===== config.mk =====
export PLATFORM = asap7
export DESIGN_NAME = axi4lite_reg_bridge
export DESIGN_NICKNAME = d
export VERILOG_FILES = /design/src/rtl/axi4lite_reg_bridge.sv
export SDC_FILE = /design/constraint.sdc
export NUM_CORES = 1
export LEC_CHECK = 0
export BUFFER_PORTS_ARGS = -buffer_cell BUFx2_ASAP7_75t_R
export CORE_ASPECT_RATIO = 1.1
export CORE_MARGIN = 0.5
export CORE_UTILIZATION = 40
export CORNER = TC
export CTS_BUF_LIST = BUFx2_ASAP7_75t_R BUFx4_ASAP7_75t_R BUFx8_ASAP7_75t_R
export DETAILED_ROUTE_END_ITERATION = 7
export HOLD_SLACK_MARGIN = 10.0
export PLACE_DENSITY_LB_ADDON = 0.1
export SYNTH_ARGS = -nofsm -noshare
export SYNTH_HDL_FRONTEND = slang
export SYNTH_SLANG_ARGS = --single-unit

===== constraint.sdc =====
# times in ps, capacitances in fF
create_clock -name ACLK -period 869 [get_ports ACLK]
set_clock_uncertainty 10 [all_clocks]
set_input_delay 173.8 -clock ACLK [delete_from_list [all_inputs] [get_ports ACLK]]
set_output_delay 173.8 -clock ACLK [all_outputs]
set_load 5 [all_outputs]

===== src/rtl/axi4lite_reg_bridge.sv =====
// AXI4-Lite slave to simple req/ack register bus bridge, one access in flight.
// Optional register-side timeout compiled in with `define AXIL_REG_TIMEOUT_EN.
module axi4lite_reg_bridge #(
  parameter int DATA_WIDTH     = 32,
  parameter int ADDR_WIDTH     = 32,
  parameter int TIMEOUT_CYCLES = 255
) (
  input  logic                    ACLK,
  input  logic                    ARESET,
  input  logic [ADDR_WIDTH-1:0]   AWADDR,
  input  logic                    AWVALID,
  output logic                    AWREADY,
  input  logic [DATA_WIDTH-1:0]   WDATA,
  input  logic [DATA_WIDTH/8-1:0] WSTRB,
  input  logic                    WVALID,
  output logic                    WREADY,
  output logic [1:0]              BRESP,
  output logic                    BVALID,
  input  logic                    BREADY,
  input  logic [ADDR_WIDTH-1:0]   ARADDR,
  input  logic                    ARVALID,
  output logic                    ARREADY,
  output logic [DATA_WIDTH-1:0]   RDATA,
  output logic [1:0]              RRESP,
  output logic                    RVALID,
  input  logic                    RREADY,
  output logic                    reg_req,
  output logic                    reg_we,
  output logic [ADDR_WIDTH-1:0]   reg_addr,
  output logic [DATA_WIDTH-1:0]   reg_wdata,
  output logic [DATA_WIDTH/8-1:0] reg_wstrb,
  input  logic                    reg_ack,
  input  logic [DATA_WIDTH-1:0]   reg_rdata,
  input  logic                    reg_err
);
  localparam int STRB_W = DATA_WIDTH / 8;
  localparam logic [ADDR_WIDTH-1:0] ALIGN_MASK = ~ADDR_WIDTH'(STRB_W - 1);

  localparam logic [1:0] S_IDLE   = 2'd0;
  localparam logic [1:0] S_ACCESS = 2'd1;
  localparam logic [1:0] S_RESP   = 2'd2;

  logic [1:0]            state_q, state_d;
  logic                  rdy_q;
  logic                  prio_rd_q, prio_rd_d;
  logic                  cur_we_q, cur_we_d;
  logic                  aw_full_q, aw_full_d, w_full_q, w_full_d, ar_full_q, ar_full_d;
  logic [ADDR_WIDTH-1:0] aw_addr_q, aw_addr_d, ar_addr_q, ar_addr_d;
  logic [DATA_WIDTH-1:0] w_data_q, w_data_d;
  logic [STRB_W-1:0]     w_strb_q, w_strb_d;
  logic                  reg_req_q, reg_req_d;
  logic [ADDR_WIDTH-1:0] reg_addr_q, reg_addr_d;
  logic [DATA_WIDTH-1:0] reg_wdata_q, reg_wdata_d;
  logic [STRB_W-1:0]     reg_wstrb_q, reg_wstrb_d;
  logic                  bvalid_q, bvalid_d, rvalid_q, rvalid_d;
  logic [1:0]            bresp_q, bresp_d, rresp_q, rresp_d;
  logic [DATA_WIDTH-1:0] rdata_q, rdata_d;
  logic                  tmo_hit;

`ifdef AXIL_REG_TIMEOUT_EN
  localparam int TW = $clog2(TIMEOUT_CYCLES + 1);
  logic [TW-1:0] tmo_q, tmo_d;

  assign tmo_hit = reg_req_q && (tmo_q == TW'(TIMEOUT_CYCLES - 1));

  always_comb begin
    tmo_d = tmo_q;
    if (state_q == S_IDLE)
      tmo_d = '0;
    else if (state_q == S_ACCESS && reg_req_q && !reg_ack)
      tmo_d = tmo_q + 1'b1;
  end

  always_ff @(posedge ACLK or posedge ARESET) begin
    if (ARESET) tmo_q <= '0;
    else        tmo_q <= tmo_d;
  end
`else
  logic unused_tmo_cfg;
  assign unused_tmo_cfg = (TIMEOUT_CYCLES != 0);
  assign tmo_hit        = 1'b0;
`endif

  // Ready is gated by rdy_q so nothing is accepted until the cycle after reset.
  assign AWREADY   = rdy_q & ~aw_full_q;
  assign WREADY    = rdy_q & ~w_full_q;
  assign ARREADY   = rdy_q & ~ar_full_q;
  assign BVALID    = bvalid_q;
  assign BRESP     = bresp_q;
  assign RVALID    = rvalid_q;
  assign RRESP     = rresp_q;
  assign RDATA     = rdata_q;
  assign reg_req   = reg_req_q;
  assign reg_we    = cur_we_q;
  assign reg_addr  = reg_addr_q;
  assign reg_wdata = reg_wdata_q;
  assign reg_wstrb = reg_wstrb_q;

  logic wr_pend, rd_pend, grant_wr, done, done_err;

  always_comb begin
    state_d     = state_q;
    prio_rd_d   = prio_rd_q;
    cur_we_d    = cur_we_q;
    aw_full_d   = aw_full_q;
    aw_addr_d   = aw_addr_q;
    w_full_d    = w_full_q;
    w_data_d    = w_data_q;
    w_strb_d    = w_strb_q;
    ar_full_d   = ar_full_q;
    ar_addr_d   = ar_addr_q;
    reg_req_d   = reg_req_q;
    reg_addr_d  = reg_addr_q;
    reg_wdata_d = reg_wdata_q;
    reg_wstrb_d = reg_wstrb_q;
    bvalid_d    = bvalid_q;
    bresp_d     = bresp_q;
    rvalid_d    = rvalid_q;
    rresp_d     = rresp_q;
    rdata_d     = rdata_q;
    wr_pend     = aw_full_q & w_full_q;
    rd_pend     = ar_full_q;
    grant_wr    = wr_pend & (~rd_pend | ~prio_rd_q);
    done        = 1'b0;
    done_err    = 1'b0;

    if (AWVALID && AWREADY) begin
      aw_full_d = 1'b1;
      aw_addr_d = AWADDR;
    end
    if (WVALID && WREADY) begin
      w_full_d = 1'b1;
      w_data_d = WDATA;
      w_strb_d = WSTRB;
    end
    if (ARVALID && ARREADY) begin
      ar_full_d = 1'b1;
      ar_addr_d = ARADDR;
    end

    case (state_q)
      S_IDLE: begin
        if (wr_pend || rd_pend) begin
          state_d     = S_ACCESS;
          reg_req_d   = 1'b1;
          cur_we_d    = grant_wr;
          prio_rd_d   = grant_wr;
          reg_addr_d  = (grant_wr ? aw_addr_q : ar_addr_q) & ALIGN_MASK;
          reg_wdata_d = grant_wr ? w_data_q : '0;
          reg_wstrb_d = grant_wr ? w_strb_q : '0;
        end
      end
      S_ACCESS: begin
        if (reg_req_q && reg_ack) begin
          done     = 1'b1;
          done_err = reg_err;
        end else if (tmo_hit) begin
          done     = 1'b1;
          done_err = 1'b1;
        end
        if (done) begin
          reg_req_d = 1'b0;
          state_d   = S_RESP;
          if (cur_we_q) begin
            bvalid_d = 1'b1;
            bresp_d  = done_err ? 2'b10 : 2'b00;
          end else begin
            rvalid_d = 1'b1;
            rresp_d  = done_err ? 2'b10 : 2'b00;
            rdata_d  = done_err ? '0 : reg_rdata;
          end
        end
      end
      S_RESP: begin
        if (cur_we_q && bvalid_q && BREADY) begin
          bvalid_d  = 1'b0;
          aw_full_d = 1'b0;
          w_full_d  = 1'b0;
          state_d   = S_IDLE;
        end else if (!cur_we_q && rvalid_q && RREADY) begin
          rvalid_d  = 1'b0;
          ar_full_d = 1'b0;
          state_d   = S_IDLE;
        end
      end
      default: state_d = S_IDLE;
    endcase
  end

  always_ff @(posedge ACLK or posedge ARESET) begin
    if (ARESET) begin
      state_q     <= S_IDLE;
      rdy_q       <= 1'b0;
      prio_rd_q   <= 1'b0;
      cur_we_q    <= 1'b0;
      aw_full_q   <= 1'b0;
      aw_addr_q   <= '0;
      w_full_q    <= 1'b0;
      w_data_q    <= '0;
      w_strb_q    <= '0;
      ar_full_q   <= 1'b0;
      ar_addr_q   <= '0;
      reg_req_q   <= 1'b0;
      reg_addr_q  <= '0;
      reg_wdata_q <= '0;
      reg_wstrb_q <= '0;
      bvalid_q    <= 1'b0;
      bresp_q     <= 2'b00;
      rvalid_q    <= 1'b0;
      rresp_q     <= 2'b00;
      rdata_q     <= '0;
    end else begin
      state_q     <= state_d;
      rdy_q       <= 1'b1;
      prio_rd_q   <= prio_rd_d;
      cur_we_q    <= cur_we_d;
      aw_full_q   <= aw_full_d;
      aw_addr_q   <= aw_addr_d;
      w_full_q    <= w_full_d;
      w_data_q    <= w_data_d;
      w_strb_q    <= w_strb_d;
      ar_full_q   <= ar_full_d;
      ar_addr_q   <= ar_addr_d;
      reg_req_q   <= reg_req_d;
      reg_addr_q  <= reg_addr_d;
      reg_wdata_q <= reg_wdata_d;
      reg_wstrb_q <= reg_wstrb_d;
      bvalid_q    <= bvalid_d;
      bresp_q     <= bresp_d;
      rvalid_q    <= rvalid_d;
      rresp_q     <= rresp_d;
      rdata_q     <= rdata_d;
    end
  end

endmodule


# == After elaboration in Yosys (flattened, before gate mapping) ==
# Cells that the tools add are included.
# W data, S select, Z words.
# op_classes
add_sub_neg,0
n_mul,0
div,0
order_cmp,0
eq_ne,10
shifts,0
muxes,36
bitwise,10
n_reduce_logical,20
# op_table
op,n
$mux W32,3
$mux W1,23
$ne A2 B2 Y1 const B,7
$reduce_and A3 Y1,4
$mux W2,5
$logic_and A1 B1 Y1,8
$pmux W1 S2,3
$pmux W2 S3,1
$and A1 B1 Y1,5
$reduce_and A5 Y1,1
$mux W4,1
$not A1 Y1,4
$reduce_and A4 Y1,1
$reduce_bool A2 Y1,2
$ne A3 B3 Y1 const B,1
$eq A2 B1 Y1 const B,1
$eq A2 B2 Y1 const B,1
$logic_not A2 Y1,1
$reduce_and A2 Y1,1
$logic_not A1 Y1,1
$logic_or A1 B1 Y1,1
$or A1 B1 Y1,1
# totals
ff_bits,212
latchBits,0
mem_bits_rw,0
rom_bits,0
input_bits,141
wordCells,95
memories,0

# == Longest topological paths before layout ==
# Gate-level depths: netlist (run 1).
# depth
word_depth,7
mapped_depth,7
depth_no_buf,4

# == Worst setup path after synthesis (run 1) ==
# OpenSTA, ideal clock, no wires.
# synth_path
path_kind,input -> register
start,in reg_err
end,"reg rdata_q[26], in the netlist RDATA[26]"
setup_time_ps,19.6
t_arrival_ps,300.9
required_ps,839.4
path_slack_ps,538.6
path_stages,5
n_path_buf,1
cell_sequence,INVx1 > OR3x1 > BUFx2 > AND4x2 > AO21x1
# synth_via
elab_chain_cells,3
# synth_lines
element,line_no,source
start: declaration,34,input logic reg_err
$mux W1,154,if (reg_req_q && reg_ack) begin
$mux W1,141,case (state_q)
$mux W32,170,rdata_d = done_err ? '0 : reg_rdata;
end signal: assignment,232,rdata_q <= rdata_d;
end: declaration,57,"logic [DATA_WIDTH-1:0] rdata_q, rdata_d;"
# Every way passes these cells. The select of a mux whose other input is x is not followed.
# A chain may end at the register's enable or synchronous reset.

# == Worst setup path after layout (run 1) ==
# layout_path
start,"reg cur_we_q, in the netlist reg_we"
end,out reg_we
# layout_rtl
element,line_no,source
start: declaration,46,"logic cur_we_q, cur_we_d;"
start signal: assignment,216,cur_we_q <= cur_we_d;
end: declaration,28,"output logic reg_we,"
# No word-level cell between the ends.

==> results.py, run 1 <==
metrics = {
    "finish": {
        "area_growth_pct": 23.39,
        "layout-drive-gt1-share_pct": 35.23,
        "mostFrequentLayoutCells": "BUFx2, TIEHIx1, DFFASRHQNx1, INVx1",
        "final_common_cell": "BUFx2",
        "diodes": 0,
        "nets": 1406,
    },
    "power_and_ir_drop": {
        "peakVddDrop_mv": 1.869,
        "p_comb_share_pct": 47.9,
        "switching_share_pct": 39.78,
        "switchingPower_w": 0.0006120,
        "internal-power_w": 0.0009263,
        "leakagePower_nw": 105.5,
        "pwr-share-clk_pct": 15.2,
        "p_seq_share_pct": 36.8,
        "powerDensity_mw_per_mm2": 9125,
    },
    "setup_path": {
        "path_max_fanout": 39,
        "cp.arrival_ps": 262,
        "end_kind": "output port",
        "required_ps": 685,
        "critPathLaunchType": "flop",
        "critical_path_class": "flop to output port",
    },
    "floorplanning": {
        "core_area_um2": 336.4,
        "die_h_um": 20.38,
        "rows": 71,
        "die-area_um2": 379.6,
        "die_w_um": 18.62,
        "start_util_pct": 40.61,
        "pin_count": 252,
    },
    "timing": {
        "tns_ps": 0,
        "fin_crit_sh_pct": 51.26,
        "min_period_ps": 445.5,
        "slew_viol_final": 5,
        "worstMarginPinSlew_ps": 321.0,
        "rsz0062_at_grt": "no",
        "slew_headroom_pct": -0.3079,
        "hold_viol_final": 0,
        "setup_viol": 0,
        "fmax_mhz": 2245,
        "setup_ws_ps": 423.5,
    },
    "place": {
        "gp_congestion": 0.5467,
        "hpwl_mm": 1.819,
        "dp_slack_ps": 422.9,
        "numPortBuffers": 243,
    },
    "route": {
        "ant_nets": 0,
        "viasPerCell": 6.403,
        "drt-pass1-iter-count": 3,
        "vias": 9124,
        "route.m4.wl_um": 234,
        "drt-m2-wl_mm": 1.104,
        "wl_mm": 2.873,
        "wl_m3_mm": 1.328,
        "drtIter0Drc": 125,
        "wire_per_inst_um": 2.016,
        "drc": 0,
    },
    "logic_synthesis": {
        "syn_area_um2": 136.6,
        "synth.ff_latch_count": 206,
        "ys_warn_count": 1,
        "synth_largest_area_cell": "DFFASRHQNx1",
        "ys_types": 33,
        "syn_area_per_cell_um2": 0.1623,
        "yosysTopAreaCellShare_pct": 57.16,
        "synthTopCellsByArea": "DFFASRHQNx1, OA21x2, NAND2x1, AOI211x1, INVx1",
        "syn_inst": 842,
        "ys_seq_area_share_pct": 57.16,
    },
    "min_path": {
        "hp-class": "flop to flop",
    },
    "outcome": {
        "violations": "slew limit",
        "status": "finished, violations left",
    },
    "clocking": {
        "cts-root-buf": "BUFx4",
        "cts-resized-gates": 0,
        "holdBufCountCts": 0,
        "htree_levels": 1,
        "clk_pin_slew_ps": 16,
        "insertion_delay_ps": 96,
        "cts_setup_buffers": 0,
        "ctsLongestPathBuffers": 3,
        "cts_tree": "done",
        "clock_sinks": 206,
        "cts_buffers": 25,
    },
    "global_route": {
        "grt_util_all_layers_pct": 9.175,
        "grt_overflow": 0,
        "grt_pass1_wl_mm": 4.457,
        "grt_pass1_vias": 8666,
        "grt_max_degree": 100,
    },
    "flow_run": {
        "cap_violations": 0,
    },
}
==> worst max-delay path, stage by stage, from the launching register on <==
cell and delay [ps]:
DFFASRHQNx1 55, BUFx3 53, INVx2 21, BUFx2 33
==> stage by stage <==
step	std cells	cell area, um^2	power (W)	utilization (%)	hold WS [ps]
finish	1425	168.6	0.001538	50.11	45.73
global route	1425	168.6	0.001600	50.11	47.30
CTS	1425	168.6	0.001550	50.11	46.25
detailed placement	1380	162.1	0.001316	48.18	46.58
global placement	1380	162.1	0.001311	48.18	46.47
floorplan	1051	145.8	0.001223	-	44.75
==> layer usage <==
layer | global-route usage [%] | vias to the layer above | share of wire (%)
M7 | 0 | - | 0
M6 | 0 | 0 | 0
M5 | 3.749 | 0 | 7.1
M4 | 2.455 | 182 | 8.1
M3 | 17.97 | 459 | 46
M2 | 21.24 | 5068 | 38
M1 | - | 3415 | -
==> final cells by class <==
| type | count | area [um^2] |
|---|---|---|
| fillers | 1866 | 167.8 |
| flip-flops and latches | 206 | 78.09 |
| repair buffers | 253 | 18.65 |
| multi-input cells | 457 | 47.02 |
| inverters | 111 | 4.957 |
| clock inverters | 3 | 0.1895 |
| clock buffers | 42 | 6.313 |
| well taps | 142 | 4.141 |
| tie cells | 211 | 9.229 |
==> Yosys cell counts <==
library cell  instances
OR2x2                 2
BUFx6f               13
INVx4                 1
INVx2                 1
AND3x1               31
BUFx4                 1
AOI211x1             30
BUFx2                29
TIELOx1               1
AO21x1               31
AND4x2                6
OR2x6                 1
NAND3x2               1
OR3x1                37
TIEHIx1               1
OR5x1                 2
NAND2x2               1
AO32x1                1
BUFx4f                2
OA211x2               1
OAI21x1              38
AO21x2               37
NOR2x1                5
INVx1               109
AND2x2                4
NAND2x1              97
DFFASRHQNx1         206
BUFx3                19
BUFx12f               2
AOI21x1               5
AND4x1               28
OA21x2               97
NAND3x1               2
==> power groups by stage <==
stage | logic (W) | clock network (W) | registers, W
final | 0.000737 | 0.000234 | 0.000567
after floorplan | 0.000655 | 0 | 0.000567
after CTS | 0.000744 | 0.000239 | 0.000568
after global routing | 0.000775 | 0.000249 | 0.000575
after global placement | 0.000738 | 0 | 0.000573
after detailed placement | 0.000742 | 0 | 0.000574
==> registers in the layout (all words and copies together) (netlist names) <==
| register | cells |
|---|---|
| BRESP | 1 |
| BVALID | 1 |
| RDATA | 32 |
| RRESP | 1 |
| RVALID | 1 |
| ar_addr_q | 30 |
| ar_full_q | 1 |
| aw_addr_q | 30 |
| aw_full_q | 1 |
| rdy_q | 1 |
| reg_addr | 30 |
| reg_req | 1 |
| reg_wdata | 32 |
| reg_we | 1 |
| reg_wstrb | 4 |
| state_q | 2 |
| w_data_q | 32 |
| w_full_q | 1 |
| w_strb_q | 4 |
==> kinds of logic (layout without fill, tap and decap cells) <==
family                 Yosys count  after routing  share of synthesized area (%)
AOI/OAI and AO/OA              240            240                          19.68
and+or+nand+nor                217            217                          14.73
DFF                            206            206                          57.16
buffers and inverters          177            409                          8.377
other                            2            211                        0.06403
==> worst paths after layout <==
path / start / cells after the start / slack, ps / endpoint
setup / recovery: reg_we / 3 / 424 / reg_we
hold / removal: reg_wdata[30] / 1 / 46 / reg_wdata[30]
setup reg to reg: w_full_q / 5 / 440 / reg_wdata[9]
hold reg to reg: reg_wdata[30] / 1 / 46 / reg_wdata[30]
max in group asynchronous: ARESET / 3 / 574 / ar_addr_q[3]
min in group asynchronous: ARESET / 2 / 83 / reg_wstrb[0]
No activity file was read; power rests on OpenSTA's default activity.
==> inputs of run 2 (changes only) <==
==> constraint.sdc (replaced) <==
# times in ps, capacitances in fF
create_clock -name ACLK -period 458 [get_ports ACLK]
set_clock_uncertainty 10 [all_clocks]
set_input_delay 91.6 -clock ACLK [delete_from_list [all_inputs] [get_ports ACLK]]
set_output_delay 91.6 -clock ACLK [all_outputs]
set_load 5 [all_outputs]
==> run 2 against run 1 <==
The run now ends clean. Worst setup slack worse by 330 ps. Clock-buffer cell count is 3 higher. Via count is 5.5% higher. Critical path type unchanged. Largest cell class unchanged.
==> results.py, run 2 (synthesized netlist as in run 1, its figures left out) <==
metrics = {
    "setup_path": {
        "path_cells": "BUFx3 > INVx2 > BUFx2",
        "r2r-end": "reg_addr[26]",
        "critical_path_class": "flop to output port",
        "critPathMaxStageDelay_ps": 61,
        "critPathSlowestCell": "DFFASRHQNx1",
        "end_kind": "output port",
        "r2r_slack_ps": 110,
        "cp.arrival_ps": 267,
        "required_ps": 356,
        "rr_startpoint": "ar_full_q",
        "crit_buf_inv": 3,
        "path_max_fanout": 38,
        "critPathLaunchType": "flop",
        "critPathTopFamily": "buffers and inverters",
        "ff2ff_path_depth": 5,
        "crit_start": "reg_we",
    },
    "clocking": {
        "ctsLongestPathBuffers": 3,
        "cts-resized-gates": 0,
        "clk_pin_slew_ps": 16,
        "clock_sinks": 206,
        "cts_buffers": 26,
        "insertion_delay_ps": 98,
        "cts_tree": "done",
        "htree_levels": 1,
        "cts-root-buf": "BUFx4",
    },
    "power_and_ir_drop": {
        "internal-power_w": 0.001788,
        "peakVddDrop_mv": 4.725,
        "p_seq_share_pct": 36.4,
        "pwr-share-clk_pct": 15.5,
        "switching_share_pct": 39.64,
        "p_comb_share_pct": 48.1,
        "powerDensity_mw_per_mm2": 16730,
        "totalPowerFinal_w": 0.002962,
        "switchingPower_w": 0.001174,
        "leakagePower_nw": 114.6,
    },
    "global_route": {
        "m4_usage_pct": 2.455,
        "grt_overflow": 0,
        "grtUsagem2_pct": 22.03,
        "grt_util_all_layers_pct": 9.233,
        "top_usage_layer": "M2",
        "grt_max_degree": 65,
        "grt_use_m3_pct": 18.37,
        "grt_pass1_wl_mm": 4.544,
        "grt_pass1_vias": 9042,
    },
    "place": {
        "numPortBuffers": 243,
        "hpwl_mm": 1.871,
        "dp_slack_ps": 115.5,
        "gp_congestion": 0.5460,
    },
    "floorplanning": {
        "die_h_um": 20.38,
        "start_util_pct": 40.61,
        "die_w_um": 18.62,
        "pin_count": 252,
        "die-area_um2": 379.6,
        "core_area_um2": 336.4,
        "rows": 71,
    },
    "finish": {
        "diodes": 0,
        "final_util_pct": 52.62,
        "area_growth_pct": 29.56,
        "mostFrequentLayoutCells": "BUFx2, TIEHIx1, DFFASRHQNx1, INVx1",
        "layout-drive-gt1-share_pct": 40.13,
        "final_common_cell": "BUFx2",
        "nets": 1510,
    },
    "timing": {
        "fin_crit_sh_pct": 80.55,
        "hold_viol_final": 0,
        "rsz0062_at_grt": "no",
        "setup_ws_ps": 89.08,
        "fmax_mhz": 2711,
        "setup_viol": 0,
        "worstMarginPinSlew_ps": 179.9,
        "hold_slack_ps": 17.28,
        "slew_headroom_pct": 43.77,
        "min_period_ps": 368.9,
        "slew_viol_final": 0,
        "tns_ps": 0,
    },
    "flow_run": {
        "cap_violations": 0,
    },
    "min_path": {
        "min_delay_worst_endpoint": "RVALID",
        "min_from": "RREADY",
        "hp-class": "input port to flop",
        "min_path_cells": 3,
    },
    "route": {
        "drc": 0,
        "wire_per_inst_um": 1.897,
        "drt-pass1-iter-count": 4,
        "viasPerCell": 6.292,
        "vias": 9626,
        "drtIter0Drc": 191,
        "wl_mm": 2.903,
        "ant_nets": 0,
    },
    "outcome": {
        "status": "complete, no violations",
    },
}
==> run 2: cell types whose count changed in the layout (fill, tap and decap cells not counted) <==
cell,before,now
BUFx10,0,1
BUFx2,251,350
BUFx3,9,7
BUFx6f,1,8
BUFx8,31,32
INVx2,3,2
INVx3,1,0
INVx4,2,1
INVx5,0,2
==> run 2: worst reg2reg max path: stages, from the launching register on <==
cell and delay, ps:
DFFASRHQNx1 87, OR2x6 57, NAND2x2 60, BUFx10 57, AOI211x1 41, AO21x1 27
==> run 2: worst max path at each step <==
stage               cells after the start           end
floorplan                               1      BRESP[1]
global placement                        5  reg_addr[17]
detailed placement                      5  reg_addr[17]
CTS                                     3        reg_we
global route                            3        reg_we
finish                                  3        reg_we
==> run 2: power by group through the flow <==
| stage | clock network, W | registers (W) | logic [W] |
|---|---|---|---|
| global placement | 0 | 0.00109 | 0.00141 |
| global route | 0.000485 | 0.00109 | 0.00150 |
| finish | 0.000459 | 0.00108 | 0.00143 |
| detailed placement | 0 | 0.00109 | 0.00142 |
| CTS | 0.000466 | 0.00108 | 0.00144 |
| floorplan | 0 | 0.00107 | 0.00124 |
==> run 2: through the flow <==
stage / area (um^2) / instances
2_1_floorplan: 145.8 / 1051
3_3_place_gp: 163.2 / 1386
3_5_place_dp: 163.2 / 1386
4_1_cts: 177.0 / 1530
5_1_grt: 177.0 / 1530
6_report: 177.0 / 1530
==> run 2: routing by layer <==
layer / vias to the layer above / wire [um]
M3: 523 / 1375
M7: - / 0
M4: 181 / 253
M5: 0 / 151
M6: 0 / 0
M1: 3624 / -
M2: 5298 / 1123
==> run 2: area by class of cell <==
| class | instances | area, um^2 |
|---|---|---|
| Fill cell | 1889 | 159.4 |
| Sequential cell | 206 | 78.09 |
| Multi-Input combinational cell | 457 | 47.02 |
| Timing Repair Buffer | 356 | 26.77 |
| Tie cell | 211 | 9.229 |
| Clock buffer | 45 | 6.634 |
| Inverter | 111 | 4.972 |
| Tap cell | 142 | 4.141 |
| Clock inverter | 2 | 0.1604 |
==> run 2: repair_timing <==
action | in CTS | in global routing
setup buffers | 0 | 0
hold endpoints to repair | 99 | 0
hold buffers | 97 | 0
